`config.mk`:
```
export PLATFORM = ihp-sg13g2
export DESIGN_NAME = pc_sequencer_flat
export DESIGN_NICKNAME = d
export VERILOG_FILES = /design/src/rtl/pc_sequencer_pkg.sv /design/src/rtl/pc_sequencer_if.sv /design/src/rtl/pc_incrementer.sv /design/src/rtl/pc_sequencer.sv /design/src/flat_wrapper.sv
export SDC_FILE = /design/constraint.sdc
export NUM_CORES = 1
export LEC_CHECK = 0
export ABC_AREA = 1
export BUFFER_PORTS_ARGS = -buffer_cell sg13g2_buf_2
export CORE_ASPECT_RATIO = 0.8
export CORE_UTILIZATION = 44
export DETAILED_ROUTE_END_ITERATION = 12
export PLACE_DENSITY = 0.78
export SLEW_MARGIN = 15
export SYNTH_ARGS = -nofsm -noshare
export SYNTH_HDL_FRONTEND = slang
export SYNTH_SLANG_ARGS = --single-unit
```
`constraint.sdc`:
```
create_clock -name Clock -period 2.3 [get_ports Clock]
set_input_delay 0.115 -clock Clock [delete_from_list [all_inputs] [get_ports Clock]]
set_output_delay 0.115 -clock Clock [all_outputs]
set_load 0.05 [all_outputs]
```
`src/rtl/pc_sequencer_pkg.sv`:
```
// Shared definitions for the program-counter sequencer: next-PC source
// encodings, FSM state encodings and default parameter values.
package pc_sequencer_pkg;

    localparam int unsigned DEF_AW        = 31;
    localparam int unsigned DEF_INC       = 4;
    localparam int unsigned DEF_ALIGN     = 2;
    localparam int unsigned DEF_RESET_VEC = 0;
    localparam int unsigned DEF_ILLOP_VEC = 4;
    localparam int unsigned DEF_IRQ_VEC   = 8;

    localparam int unsigned PC_SEL_W = 2;
    localparam int unsigned STATE_W  = 2;

    // Next-PC source selected by the decode stage.
    typedef enum logic [PC_SEL_W-1:0] {
        PC_SEQ   = 2'b00,
        PC_BR    = 2'b01,
        PC_JMP   = 2'b10,
        PC_ILLOP = 2'b11
    } pc_sel_e;

    // Sequencer FSM states.
    typedef enum logic [STATE_W-1:0] {
        BOOT = 2'b00,
        RUN  = 2'b01,
        HALT = 2'b10
    } state_e;

endpackage

```
`src/rtl/pc_sequencer_if.sv`:
```
// Control/status bundle between the fetch-stage control and the PC sequencer.
//   Stall, Halt, Resume, PcSel, BranchTarget, JumpTarget, IrqReq : towards sequencer
//   Pc, PcInc, PcValid, IrqTaken, XpValue, Halted                : from sequencer
// master = the side driving control, slave = the sequencer itself.
interface pc_sequencer_if
    import pc_sequencer_pkg::*;
#(
    parameter int unsigned AW = DEF_AW
);
    logic                  Stall;
    logic                  Halt;
    logic                  Resume;
    logic [PC_SEL_W-1:0]   PcSel;
    logic [AW-1:0]         BranchTarget;
    logic [AW:0]           JumpTarget;
    logic                  IrqReq;
    logic [AW:0]           Pc;
    logic [AW:0]           PcInc;
    logic                  PcValid;
    logic                  IrqTaken;
    logic [AW:0]           XpValue;
    logic                  Halted;

    modport master (
        output Stall, Halt, Resume, PcSel, BranchTarget, JumpTarget, IrqReq,
        input  Pc, PcInc, PcValid, IrqTaken, XpValue, Halted
    );

    modport slave (
        input  Stall, Halt, Resume, PcSel, BranchTarget, JumpTarget, IrqReq,
        output Pc, PcInc, PcValid, IrqTaken, XpValue, Halted
    );

endinterface

```
`src/rtl/pc_incrementer.sv`:
```
// Sequential-address adder: adds INC to the low AW address bits, wrapping
// modulo 2^AW, and passes the supervisor bit (bit AW) through untouched.
//   pc_i     : current PC including supervisor bit
//   pc_inc_c : pc_i + INC (combinational)
module pc_incrementer
    import pc_sequencer_pkg::*;
#(
    parameter int unsigned AW  = DEF_AW,
    parameter int unsigned INC = DEF_INC
) (
    input  logic [AW:0] pc_i,
    output logic [AW:0] pc_inc_c
);

    // Carry out of the address field is dropped so it never flips privilege.
    assign pc_inc_c = {pc_i[AW], pc_i[AW-1:0] + AW'(INC)};

endmodule

```
`src/rtl/pc_sequencer.sv`:
```
// Fetch program counter with supervisor bit. Chooses the next PC from
// sequential, branch, jump, illegal-op trap and interrupt trap sources and
// handles stall, halt/resume and a one-cycle boot state after reset.
//   Clock, Reset_n : clock and asynchronous active-low reset
//   bus (slave)    : control in (Stall/Halt/Resume/PcSel/targets/IrqReq),
//                    status out (Pc/PcInc/PcValid/IrqTaken/XpValue/Halted)
module pc_sequencer
    import pc_sequencer_pkg::*;
#(
    parameter int unsigned AW        = DEF_AW,
    parameter int unsigned INC       = DEF_INC,
    parameter int unsigned ALIGN     = DEF_ALIGN,
    parameter int unsigned RESET_VEC = DEF_RESET_VEC,
    parameter int unsigned ILLOP_VEC = DEF_ILLOP_VEC,
    parameter int unsigned IRQ_VEC   = DEF_IRQ_VEC
) (
    input  logic          Clock,
    input  logic          Reset_n,
    pc_sequencer_if.slave bus
);

    // Loaded targets have their low ALIGN bits cleared.
    localparam logic [AW-1:0] ALIGN_MASK = {AW{1'b1}} << ALIGN;
    localparam logic [AW:0]   RESET_PC   = {1'b1, AW'(RESET_VEC) & ALIGN_MASK};
    localparam logic [AW:0]   ILLOP_PC   = {1'b1, AW'(ILLOP_VEC) & ALIGN_MASK};
    localparam logic [AW:0]   IRQ_PC     = {1'b1, AW'(IRQ_VEC) & ALIGN_MASK};

    state_e        state_q, state_d;
    logic [AW:0]   pc_q, pc_d;
    logic [AW:0]   xp_q, xp_d;
    logic          irq_pend_q, irq_pend_d;
    logic          irq_taken_q, irq_taken_d;
    logic          pc_valid_q, pc_valid_d;
    logic          halted_q, halted_d;
    logic [AW:0]   pc_inc_c;
    pc_sel_e       sel_c;

    assign sel_c = pc_sel_e'(bus.PcSel);

    pc_incrementer #(
        .AW  (AW),
        .INC (INC)
    ) u_inc (
        .pc_i     (pc_q),
        .pc_inc_c (pc_inc_c)
    );

    // State register.
    always_ff @(posedge Clock or negedge Reset_n) begin
        if (!Reset_n) begin
            state_q <= BOOT;
        end else begin
            state_q <= state_d;
        end
    end

    // Next-state logic; stall only blocks a halt request from RUN.
    always_comb begin
        state_d = state_q;
        unique case (state_q)
            BOOT:    state_d = RUN;
            RUN:     if (!bus.Stall && bus.Halt) state_d = HALT;
            HALT:    if (bus.Resume) state_d = RUN;
            default: state_d = BOOT;
        endcase
    end

    // Next PC, trap capture and interrupt bookkeeping.
    always_comb begin
        pc_d        = pc_q;
        xp_d        = xp_q;
        irq_taken_d = 1'b0;
        irq_pend_d  = irq_pend_q | (bus.IrqReq & (state_q != BOOT));
        pc_valid_d  = (state_d == RUN);
        halted_d    = (state_d == HALT);

        if (state_q == RUN && !bus.Stall) begin
            if (sel_c == PC_ILLOP) begin
                // Illegal op beats a pending interrupt, which stays pending.
                pc_d = ILLOP_PC;
                xp_d = pc_inc_c;
            end else if (irq_pend_q && !pc_q[AW]) begin
                // A request arriving in the trap cycle re-arms pending.
                pc_d        = IRQ_PC;
                xp_d        = pc_inc_c;
                irq_taken_d = 1'b1;
                irq_pend_d  = bus.IrqReq;
            end else begin
                case (sel_c)
                    // Jumps can drop but never raise the supervisor bit.
                    PC_JMP:  pc_d = {pc_q[AW] & bus.JumpTarget[AW],
                                     bus.JumpTarget[AW-1:0] & ALIGN_MASK};
                    PC_BR:   pc_d = {pc_q[AW], bus.BranchTarget & ALIGN_MASK};
                    default: pc_d = pc_inc_c;
                endcase
            end
        end
    end

    // Datapath and status registers.
    always_ff @(posedge Clock or negedge Reset_n) begin
        if (!Reset_n) begin
            pc_q        <= RESET_PC;
            xp_q        <= '0;
            irq_pend_q  <= 1'b0;
            irq_taken_q <= 1'b0;
            pc_valid_q  <= 1'b0;
            halted_q    <= 1'b0;
        end else begin
            pc_q        <= pc_d;
            xp_q        <= xp_d;
            irq_pend_q  <= irq_pend_d;
            irq_taken_q <= irq_taken_d;
            pc_valid_q  <= pc_valid_d;
            halted_q    <= halted_d;
        end
    end

    assign bus.Pc       = pc_q;
    assign bus.PcInc    = pc_inc_c;
    assign bus.PcValid  = pc_valid_q;
    assign bus.IrqTaken = irq_taken_q;
    assign bus.XpValue  = xp_q;
    assign bus.Halted   = halted_q;

endmodule

```
`src/flat_wrapper.sv`:
```
// flat-port wrapper written by rule: the top's interface ports become plain ports
module pc_sequencer_flat import pc_sequencer_pkg::*;
#(
    parameter int unsigned AW        = DEF_AW,
    parameter int unsigned INC       = DEF_INC,
    parameter int unsigned ALIGN     = DEF_ALIGN,
    parameter int unsigned RESET_VEC = DEF_RESET_VEC,
    parameter int unsigned ILLOP_VEC = DEF_ILLOP_VEC,
    parameter int unsigned IRQ_VEC   = DEF_IRQ_VEC
)
  (Clock, Reset_n, bus_Stall, bus_Halt, bus_Resume, bus_PcSel, bus_BranchTarget, bus_JumpTarget, bus_IrqReq, bus_Pc, bus_PcInc, bus_PcValid, bus_IrqTaken, bus_XpValue, bus_Halted);
  pc_sequencer_if #(.AW(AW)) bus_i ();
  input  logic Clock;
  input  logic Reset_n;
  input wire logic [$bits(bus_i.Stall)-1:0] bus_Stall;
  input wire logic [$bits(bus_i.Halt)-1:0] bus_Halt;
  input wire logic [$bits(bus_i.Resume)-1:0] bus_Resume;
  input wire logic [$bits(bus_i.PcSel)-1:0] bus_PcSel;
  input wire logic [$bits(bus_i.BranchTarget)-1:0] bus_BranchTarget;
  input wire logic [$bits(bus_i.JumpTarget)-1:0] bus_JumpTarget;
  input wire logic [$bits(bus_i.IrqReq)-1:0] bus_IrqReq;
  output wire logic [$bits(bus_i.Pc)-1:0] bus_Pc;
  output wire logic [$bits(bus_i.PcInc)-1:0] bus_PcInc;
  output wire logic [$bits(bus_i.PcValid)-1:0] bus_PcValid;
  output wire logic [$bits(bus_i.IrqTaken)-1:0] bus_IrqTaken;
  output wire logic [$bits(bus_i.XpValue)-1:0] bus_XpValue;
  output wire logic [$bits(bus_i.Halted)-1:0] bus_Halted;
  assign bus_i.Stall = bus_Stall;
  assign bus_i.Halt = bus_Halt;
  assign bus_i.Resume = bus_Resume;
  assign bus_i.PcSel = bus_PcSel;
  assign bus_i.BranchTarget = bus_BranchTarget;
  assign bus_i.JumpTarget = bus_JumpTarget;
  assign bus_i.IrqReq = bus_IrqReq;
  assign bus_Pc = bus_i.Pc;
  assign bus_PcInc = bus_i.PcInc;
  assign bus_PcValid = bus_i.PcValid;
  assign bus_IrqTaken = bus_i.IrqTaken;
  assign bus_XpValue = bus_i.XpValue;
  assign bus_Halted = bus_i.Halted;
  pc_sequencer #(.AW(AW), .INC(INC), .ALIGN(ALIGN), .RESET_VEC(RESET_VEC), .ILLOP_VEC(ILLOP_VEC), .IRQ_VEC(IRQ_VEC)) u_core (.Clock(Clock), .Reset_n(Reset_n), .bus(bus_i));
endmodule
```
==> results of run 1 <==
==> logic make-up after synthesis <==
kind of cell | share of synthesized area [%]
AO/OA/AOI/OAI | 18.3
XOR/XNOR | 3.72
multiplexers | 1.75
buffers and inverters | 9.28
flip-flops | 50.3
AND/OR/NAND/NOR | 16.6
other | 0.116
==> power by group <==
group	internal [W]	switching [W]
clock	0.000582	0.000335
sequential	0.00211	0.000187
combinational	0.000725	0.00174
total	0.00342	0.00226
==> metrics by stage <==
stage	setup slack (ps)	std cells
floorplan	-530	429
global placement	75.7	607
detailed placement	24.8	607
CTS	-256	666
global route	-434	675
finish	-193	675
==> state kept, by name (all words and copies together) (netlist names) <==
name / flops
u_core.bus.Halted: 1
u_core.bus.IrqTaken: 1
u_core.bus.Pc: 30
u_core.bus.XpValue: 30
u_core.irq_pend_q: 1
u_core.state_q: 1
==> per-layer routing <==
layer   wire length (um)  part of all wire (%)  global-route usage, %  vias up
Metal5                 0                     0                      0        -
Metal4               341                   1.9                      0        0
Metal3              8550                    48                   17.3       78
Metal2              8790                    50                   23.8     1654
Metal1                 -                     -                      -     1928
==> how the worst max path moves through the flow <==
stage,startpoint,to,cells after the start
floorplan,u_core.bus.Pc[2],u_core.bus.Pc[28],16
global placement,u_core.bus.Pc[3],bus_PcInc[30],15
detailed placement,u_core.bus.Pc[3],u_core.bus.Pc[27],15
CTS,u_core.bus.Pc[2],bus_PcInc[28],14
global route,u_core.bus.Pc[2],bus_PcInc[30],16
finish,u_core.bus.Pc[5],bus_PcInc[30],16
==> repair_timing <==
item,CTS,global route
resized for setup,19,14
hold buffers,6,0
pin swaps,12,10
setup buffers,36,19
hold endpoints to repair,6,0
setup endpoints to repair,6,22
==> layout by cell type, fill, tap and decap left out, drive strengths merged, types with 7 or more instances in the layout <==
cell / Yosys / layout
buf: 25 / 265
inv: 68 / 68
dfrbpq: 64 / 64
nand2: 60 / 60
o21ai: 52 / 52
nor2: 36 / 36
a22oi: 30 / 30
a21oi: 30 / 30
xnor2: 15 / 15
nand3: 8 / 8
and2: 8 / 8
nor3: 7 / 7
==> layout make-up <==
| type | instances | area share (%) |
|---|---|---|
| sequential | 64 | 35.5 |
| multi-input combinational | 266 | 29.1 |
| timing repair buffer | 242 | 25.2 |
| clock buffer | 29 | 5.41 |
| inverter | 68 | 4.36 |
| tie | 6 | 0.492 |
==> worst max-delay path, cell delays in order (launching register included) <==
cell and delay [ps]:
dfrbpq_2 190, inv_2 40, nor3_2 100, nand4_1 170
nor3_2 120, nand4_1 160, nor3_2 120, nand4_1 170
nor3_2 120, nand4_1 160, nor3_2 180, buf_1 120
nand3_1 140, nand2b_2 70, nand2_2 80, inv_4 30
buf_8 80
==> flow_summary.ini, run 1 <==
[run_status]
status = finished, violations left
violations = fanout limit, setup timing

[layout]
syn2layout_area_growth_pct = 42.0
ff_latch_area_sq_um = 3140
final_nets = 736
drive_above_1_share_pct = 31.6
diodes = 0
final_area_sq_um = 8860
multiInputGateArea_sq_um = 2570
num-fill-cells = 699
final_util_pct = 65.5

[synth]
syn_avg_cell_area_sq_um = 14.7
synth_cell_types = 26
yosysSeqAreaShare_pct = 50.3
synth_top_area_share_pct = 50.3
ys_warn_count = 1
ys_seq_elements = 64
yosysMostFrequentCell = inv_1
synth_flop_cell = dfrbpq_1
netlist_instances = 424
ys_top_cells_by_count = 66 x inv_1, 64 x dfrbpq_1, 58 x nand2_1
synth_top_cell_by_area = dfrbpq_1
synth_area_sq_um = 6240
synthTopCellsByArea = dfrbpq_1 50%, o21ai_1 7.6%, nand2_1 6.7%

[cts]
cts_max_path_buffers = 2
path_clk_slew_ps = 30
cts_tree = done
ctsRootBufferMaster = buf_4
clkSinkCount = 64
htree_levels = 4
clk_latency_ps = 330
cts_buffers = 17

[die]
num_tap_cells = 0
num_rows = 27
start_util_pct = 46.1
die_area_sq_um = 23800
pin_count = 170
dieHeight_um = 141
die_w_um = 168
core_area_sq_um = 13500

[power_and_ir_drop]
total_power_w = 0.00568
power_density_nw_per_um2 = 642
power_leakage_nw = 356
vdd_drop_max_uv = 13900

[timing]
tightest_slew_ps = 451
finalHoldViolations = 0
drv_slew = 0
min_period_over_period_pct = 108
grt_setup_unrepaired = yes
setup_ws_ps = -193
finalCriticalPeriod_ps = 2490
fin_setup_tns_ps = -815
max_freq_mhz = 401
fin_skew_ps = 4.25
drv_fanout = 1
slew_headroom_pct = 82.0
hold_ws_ps = 58.8
finalSetupViolations = 6

[setup_path]
timing.reg2reg.setup_slack_ps = -160
cp_max_fo = 5
arrival_ps = 2380
r2r_start = u_core.bus.Pc[5]
worst-setup-path-type = register to output pin
reg2reg_to = u_core.bus.Pc[30]
reg2reg_depth = 22
start_kind = register
required_ps = 2180
cp-end-kind = output pin

[min_path]
holdCritStartpoint = bus_BranchTarget[2]
hold_path.class = input pin to register
min_to = u_core.bus.Pc[2]
whs_path_depth = 3

[route]
routed_wl_mm = 17.7
viasPerCell = 5.42
drcViolationCount = 0
drt_iter0_markers = 209
post_drt_wl_per_cell_um = 26.2
antenna_left = 0
drt-pass1-iter-count = 4
vias = 3660

[placement]
dpl.hpwl_mm = 14.1
numPortBuffers = 159
routabilityCongestion = 0.573
dpl_cell_area_sq_um = 7860

[global_route]
grt_pass1_wl_mm = 26.7
track_usage_pct = 10.1
overflow = 0
grt_pass1_vias = 3885
grt_start_max_net_pins = 17
antenna_found_initial = 0

[run]
drv_cap = 0
No activity file was read; power rests on OpenSTA's default activity.
==> run 2, diff against run 1 <==
--- a/config.mk
+++ b/config.mk
@@ -10,7 +10,9 @@
 export CORE_ASPECT_RATIO = 0.8
 export CORE_UTILIZATION = 44
 export DETAILED_ROUTE_END_ITERATION = 12
+export MAX_ROUTING_LAYER = Metal4
 export PLACE_DENSITY = 0.78
+export RECOVER_POWER = 100
 export SLEW_MARGIN = 15
 export SYNTH_ARGS = -nofsm -noshare
 export SYNTH_HDL_FRONTEND = slang
==> flow_summary.ini, run 2 (synthesis gave the netlist of run 1 again) <==
[setup_path]
slowest_stage = dfrbpq_2
start_kind = register
arrival_ps = 2390
cp-end-kind = output pin
reg2reg_depth = 22
cp_top_family = simple AND/OR/NAND/NOR gates
crit_start = u_core.bus.Pc[5]
worst-setup-path-type = register to output pin
cp-endpoint = bus_PcInc[30]
cp_max_fo = 5
slowest_delay_ps = 190
critical_path.cell_chain = inv_2, nor3_2, nand4_1, nor3_2, nand4_1, nor3_2, nand4_1, nor3_2, nand4_1, nor3_2, buf_1, nand3_1, nand2b_2, nand2_2, inv_4, buf_8
crit_buf_inv = 4
path_common_cell = nor3_2
timing.reg2reg.setup_slack_ps = -170
cp.depth = 16
reg2reg_to = u_core.bus.Pc[30]
required_ps = 2180
r2r_start = u_core.bus.Pc[5]

[min_path]
hold_path.class = input pin to register
whs_path_depth = 3

[timing]
drv_slew = 0
fin_setup_tns_ps = -878
fin_skew_ps = 5.87
finalSetupViolations = 8
drv_fanout = 1
max_freq_mhz = 400
finalCriticalPeriod_ps = 2500
min_period_over_period_pct = 109
slew_headroom_pct = 80.8
grt_setup_unrepaired = yes
tightest_slew_ps = 482
finalHoldViolations = 0
setup_ws_ps = -201

[cts]
ctsRootBufferMaster = buf_4
path_clk_slew_ps = 30
clk_latency_ps = 340
cts_max_path_buffers = 2
cts_buffers = 17
clkSinkCount = 64
cts_tree = done
htree_levels = 4

[run_status]
violations = fanout limit, setup timing
status = finished, violations left

[global_route]
antenna_found_initial = 0
grt_start_max_net_pins = 17
track_usage_pct = 14.1
grt_pass1_wl_mm = 26.7
overflow = 0
grt_pass1_vias = 3908

[layout]
drive_above_1_share_pct = 23.4
final_util_pct = 64.8
diodes = 0
final_common_cell = buf_1
final_area_sq_um = 8760
layout_common_cells = 140 x buf_1, 99 x buf_2, 63 x inv_1
syn2layout_area_growth_pct = 40.4
final_nets = 736

[route]
drt_iter0_markers = 272
viasPerCell = 5.37
post_drt_wl_per_cell_um = 26.0
vias = 3628
drt-pass1-iter-count = 4
routed_wl_mm = 17.6
antenna_left = 0
drcViolationCount = 0

[power_and_ir_drop]
power_density_nw_per_um2 = 639
p_comb_share_pct = 42.6
p_sw_share_pct = 40.4
power_leakage_nw = 354
total_power_w = 0.00559
pwr-share-clk_pct = 16.4
seqPwrFrac_pct = 41.0
vdd_drop_max_uv = 14600
power.internal_w = 0.00334
power.switching_w = 0.00226

[die]
pin_count = 170
dieHeight_um = 141
start_util_pct = 46.1
num_tap_cells = 0
die_w_um = 168
die_area_sq_um = 23800
num_rows = 27
core_area_sq_um = 13500

[placement]
dpl.hpwl_mm = 14.1
dpl_cell_area_sq_um = 7860
routabilityCongestion = 0.720
numPortBuffers = 159

[run]
drv_cap = 0
run 2: cell types whose count changed in the layout (fill, tap and decap cells not counted):
cell   change
buf_1     +55
buf_2     -55
run 2: routing by layer:
| layer | up-vias | global-route usage (%) | routed length (um) |
|---|---|---|---|
| Metal2 | 1655 | 23.9 | 8860 |
| Metal3 | 43 | 17.2 | 8510 |
| Metal5 | - | - | 0 |
| Metal1 | 1930 | - | - |
| Metal4 | 0 | 0 | 219 |
run 2: worst min-delay path: cells and delay by family:
family | cells | cell delay, ps
compound gates | 2 | 150
buf+inv | 1 | 50
run 2: power groups by stage:
stage,combinational (W),sequential (W),clock (W)
3_3_place_gp,0.00231,0.00230,0
2_1_floorplan,0.000906,0.00298,0
5_1_grt,0.00254,0.00233,0.000980
4_1_cts,0.00243,0.00230,0.000928
6_report,0.00238,0.00229,0.000918
3_5_place_dp,0.00234,0.00232,0
run 2: final cells by class:
class                           count  area (sq um)
Tie cell                            6          43.5
Multi-Input combinational cell    266          2570
Fill cell                         734          4760
Timing Repair Buffer              242          2130
Inverter                           68           386
Sequential cell                    64          3140
Clock buffer                       29           479
run 2: metrics by stage:
stage	setup slack, ps	std cells	hold WS [ps]
after global routing	-440	675	39.0
final	-201	675	55.3
after CTS	-256	666	40.5
after floorplan	-530	429	212
after detailed placement	24.8	607	291
after global placement	75.7	607	287
run 2: worst min path at each step:
stage                        start           endpoint  slack, ps
3_5_place_dp              bus_Halt  u_core.bus.Halted        290
2_1_floorplan              Reset_n  u_core.bus.Halted        210
4_1_cts               bus_PcSel[1]  u_core.bus.Pc[11]         40
6_report       bus_BranchTarget[2]   u_core.bus.Pc[2]         60
5_1_grt        bus_BranchTarget[2]   u_core.bus.Pc[2]         40
3_3_place_gp     u_core.irq_pend_q  u_core.irq_pend_q        290
run 2: repair_timing:
action | CTS | global route
resized for setup | 19 | 14
setup buffers | 36 | 19
hold buffers | 6 | 0
endpoints found under the hold margin | 6 | 0
pin swaps | 12 | 10
setup endpoints to repair | 6 | 22
==> run 3, diff against run 2 <==
--- a/config.mk
+++ b/config.mk
@@ -8,11 +8,11 @@
 export ABC_AREA = 1
 export BUFFER_PORTS_ARGS = -buffer_cell sg13g2_buf_2
 export CORE_ASPECT_RATIO = 0.8
+export CORE_MARGIN = 18
 export CORE_UTILIZATION = 44
 export DETAILED_ROUTE_END_ITERATION = 12
 export MAX_ROUTING_LAYER = Metal4
 export PLACE_DENSITY = 0.78
-export RECOVER_POWER = 100
 export SLEW_MARGIN = 15
 export SYNTH_ARGS = -nofsm -noshare
 export SYNTH_HDL_FRONTEND = slang
==> flow_summary.ini, run 3 (synthesis gave the netlist of run 1 again) <==
[die]
die_w_um = 169
core_area_sq_um = 13500
num_rows = 27
dieHeight_um = 142
die_area_sq_um = 24100
start_util_pct = 46.1
pin_count = 170
num_tap_cells = 0

[setup_path]
worst-setup-path-type = register to output pin
cp-end-kind = output pin
r2r_start = u_core.bus.Pc[5]
reg2reg_to = u_core.bus.Pc[27]
start_kind = register
crit_start = u_core.bus.Pc[5]
cp_max_fo = 5
required_ps = 2180
timing.reg2reg.setup_slack_ps = -50
arrival_ps = 2400
cp-endpoint = bus_PcInc[30]
reg2reg_depth = 19

[layout]
num-fill-cells = 693
syn2layout_area_growth_pct = 44.4
layout_common_cells = 152 x buf_2, 88 x buf_1, 61 x inv_1
final_nets = 739
drive_above_1_share_pct = 32.5
stdcell_count = 681
diodes = 0
final_common_cell = buf_2

[route]
routed_wl_mm = 18.4
metal2Wirelength_mm = 9.39
antenna_left = 0
drt_iter0_markers = 197
drcViolationCount = 0
post_drt_wl_per_cell_um = 27.0
metal3_length_mm = 8.55
vias = 3756
route.metal4.wl_um = 459
drt-pass1-iter-count = 4
viasPerCell = 5.52

[run_status]
violations = fanout limit, setup timing
status = finished, violations left

[power_and_ir_drop]
power.internal_w = 0.00348
power_leakage_nw = 349
p_sw_share_pct = 39.8
power.switching_w = 0.00230
vdd_drop_max_uv = 7360
seqPwrFrac_pct = 39.9
p_comb_share_pct = 43.7
power_density_nw_per_um2 = 642
pwr-share-clk_pct = 16.4

[timing]
finalCriticalPeriod_ps = 2510
drv_fanout = 1
hold_ws_ps = 30.4
setup_ws_ps = -213
grt_setup_unrepaired = yes
fin_skew_ps = 5.70
slew_headroom_pct = 85.1
drv_slew = 0
finalHoldViolations = 0
max_freq_mhz = 398
finalSetupViolations = 6
min_period_over_period_pct = 109
tightest_slew_ps = 373

[cts]
clk_latency_ps = 340
cts_tree = done
htree_levels = 4
cts_buffers = 17
clkSinkCount = 64
path_clk_slew_ps = 30
ctsRootBufferMaster = buf_4
cts_max_path_buffers = 2

[placement]
numPortBuffers = 159
placed_cells = 605
routabilityCongestion = 0.712
dpl.hpwl_mm = 14.0

[min_path]
hold_path.class = input pin to async pin

[global_route]
antenna_found_initial = 0
overflow = 0
grt_start_max_net_pins = 17
grt_pass1_wl_mm = 27.3
grt_pass1_vias = 3940
track_usage_pct = 14.3

[run]
drv_cap = 0
run 3: worst max-delay path: stages (launching register included):
cell      delay [ps]
dfrbpq_2         190
inv_2             40
nor3_2           100
nand4_1          190
nor3_2           120
nand4_1          140
buf_1            110
nor3_2            80
nand4_1          170
nor3_2           120
nand4_1          170
nor3_2           130
buf_8            110
nand3_1          130
nand2b_2          70
nand2_2           70
inv_4             40
buf_16            70
run 3: layer usage:
metal | global-route usage (%) | part of all wire [%] | vias up
Metal1 | - | - | 1933
Metal2 | 25.1 | 51 | 1744
Metal3 | 16.8 | 46 | 79
Metal4 | 0.155 | 2.5 | 0
Metal5 | - | 0 | -
run 3: how the worst min path moves through the flow:
stage,from,endpoint,cells past startpoint
2_1_floorplan,Reset_n,u_core.bus.Halted,0
3_3_place_gp,u_core.irq_pend_q,u_core.irq_pend_q,2
3_5_place_dp,u_core.bus.XpValue[17],u_core.bus.XpValue[17],2
4_1_cts,Reset_n,u_core.bus.Pc[29],1
5_1_grt,Reset_n,u_core.bus.XpValue[31],1
6_report,Reset_n,u_core.bus.XpValue[31],1
run 3: area by class of cell:
class                           count  area [sq um]  share of cell area, %
Timing Repair Buffer              245          2350                   26.1
Multi-Input combinational cell    266          2580                   28.7
Sequential cell                    64          3140                   34.9
Tie cell                            6          43.5                  0.484
Inverter                           68           390                   4.33
Clock buffer                       32           501                   5.56
run 3: repair_timing:
action,4_1_cts,5_1_grt
hold endpoints to repair,3,0
setup buffers,48,19
setup endpoints to repair,7,37
resized for setup,26,23
pin swaps,10,14
hold buffers,5,0
run 3: metrics by stage:
stage               total power, W  setup slack (ps)  setup TNS [ps]  util [%]  cell area, sq um
floorplan                  0.00389              -530           -4470         -              6300
global placement           0.00460              51.1               0      58.1              7850
detailed placement         0.00465             -24.4           -26.2      58.1              7850
CTS                        0.00570              -245           -2030      66.0              8930
global route               0.00603              -388           -3020      66.6              9000
finish                     0.00578              -213            -865      66.6              9000
run 3: power by group through the flow:
stage	clock network [W]	registers (W)	logic (W)
2_1_floorplan	0	0.00298	0.000906
3_5_place_dp	0	0.00232	0.00233
6_report	0.000945	0.00231	0.00253
3_3_place_gp	0	0.00230	0.00230
5_1_grt	0.00101	0.00234	0.00268
4_1_cts	0.000950	0.00230	0.00245
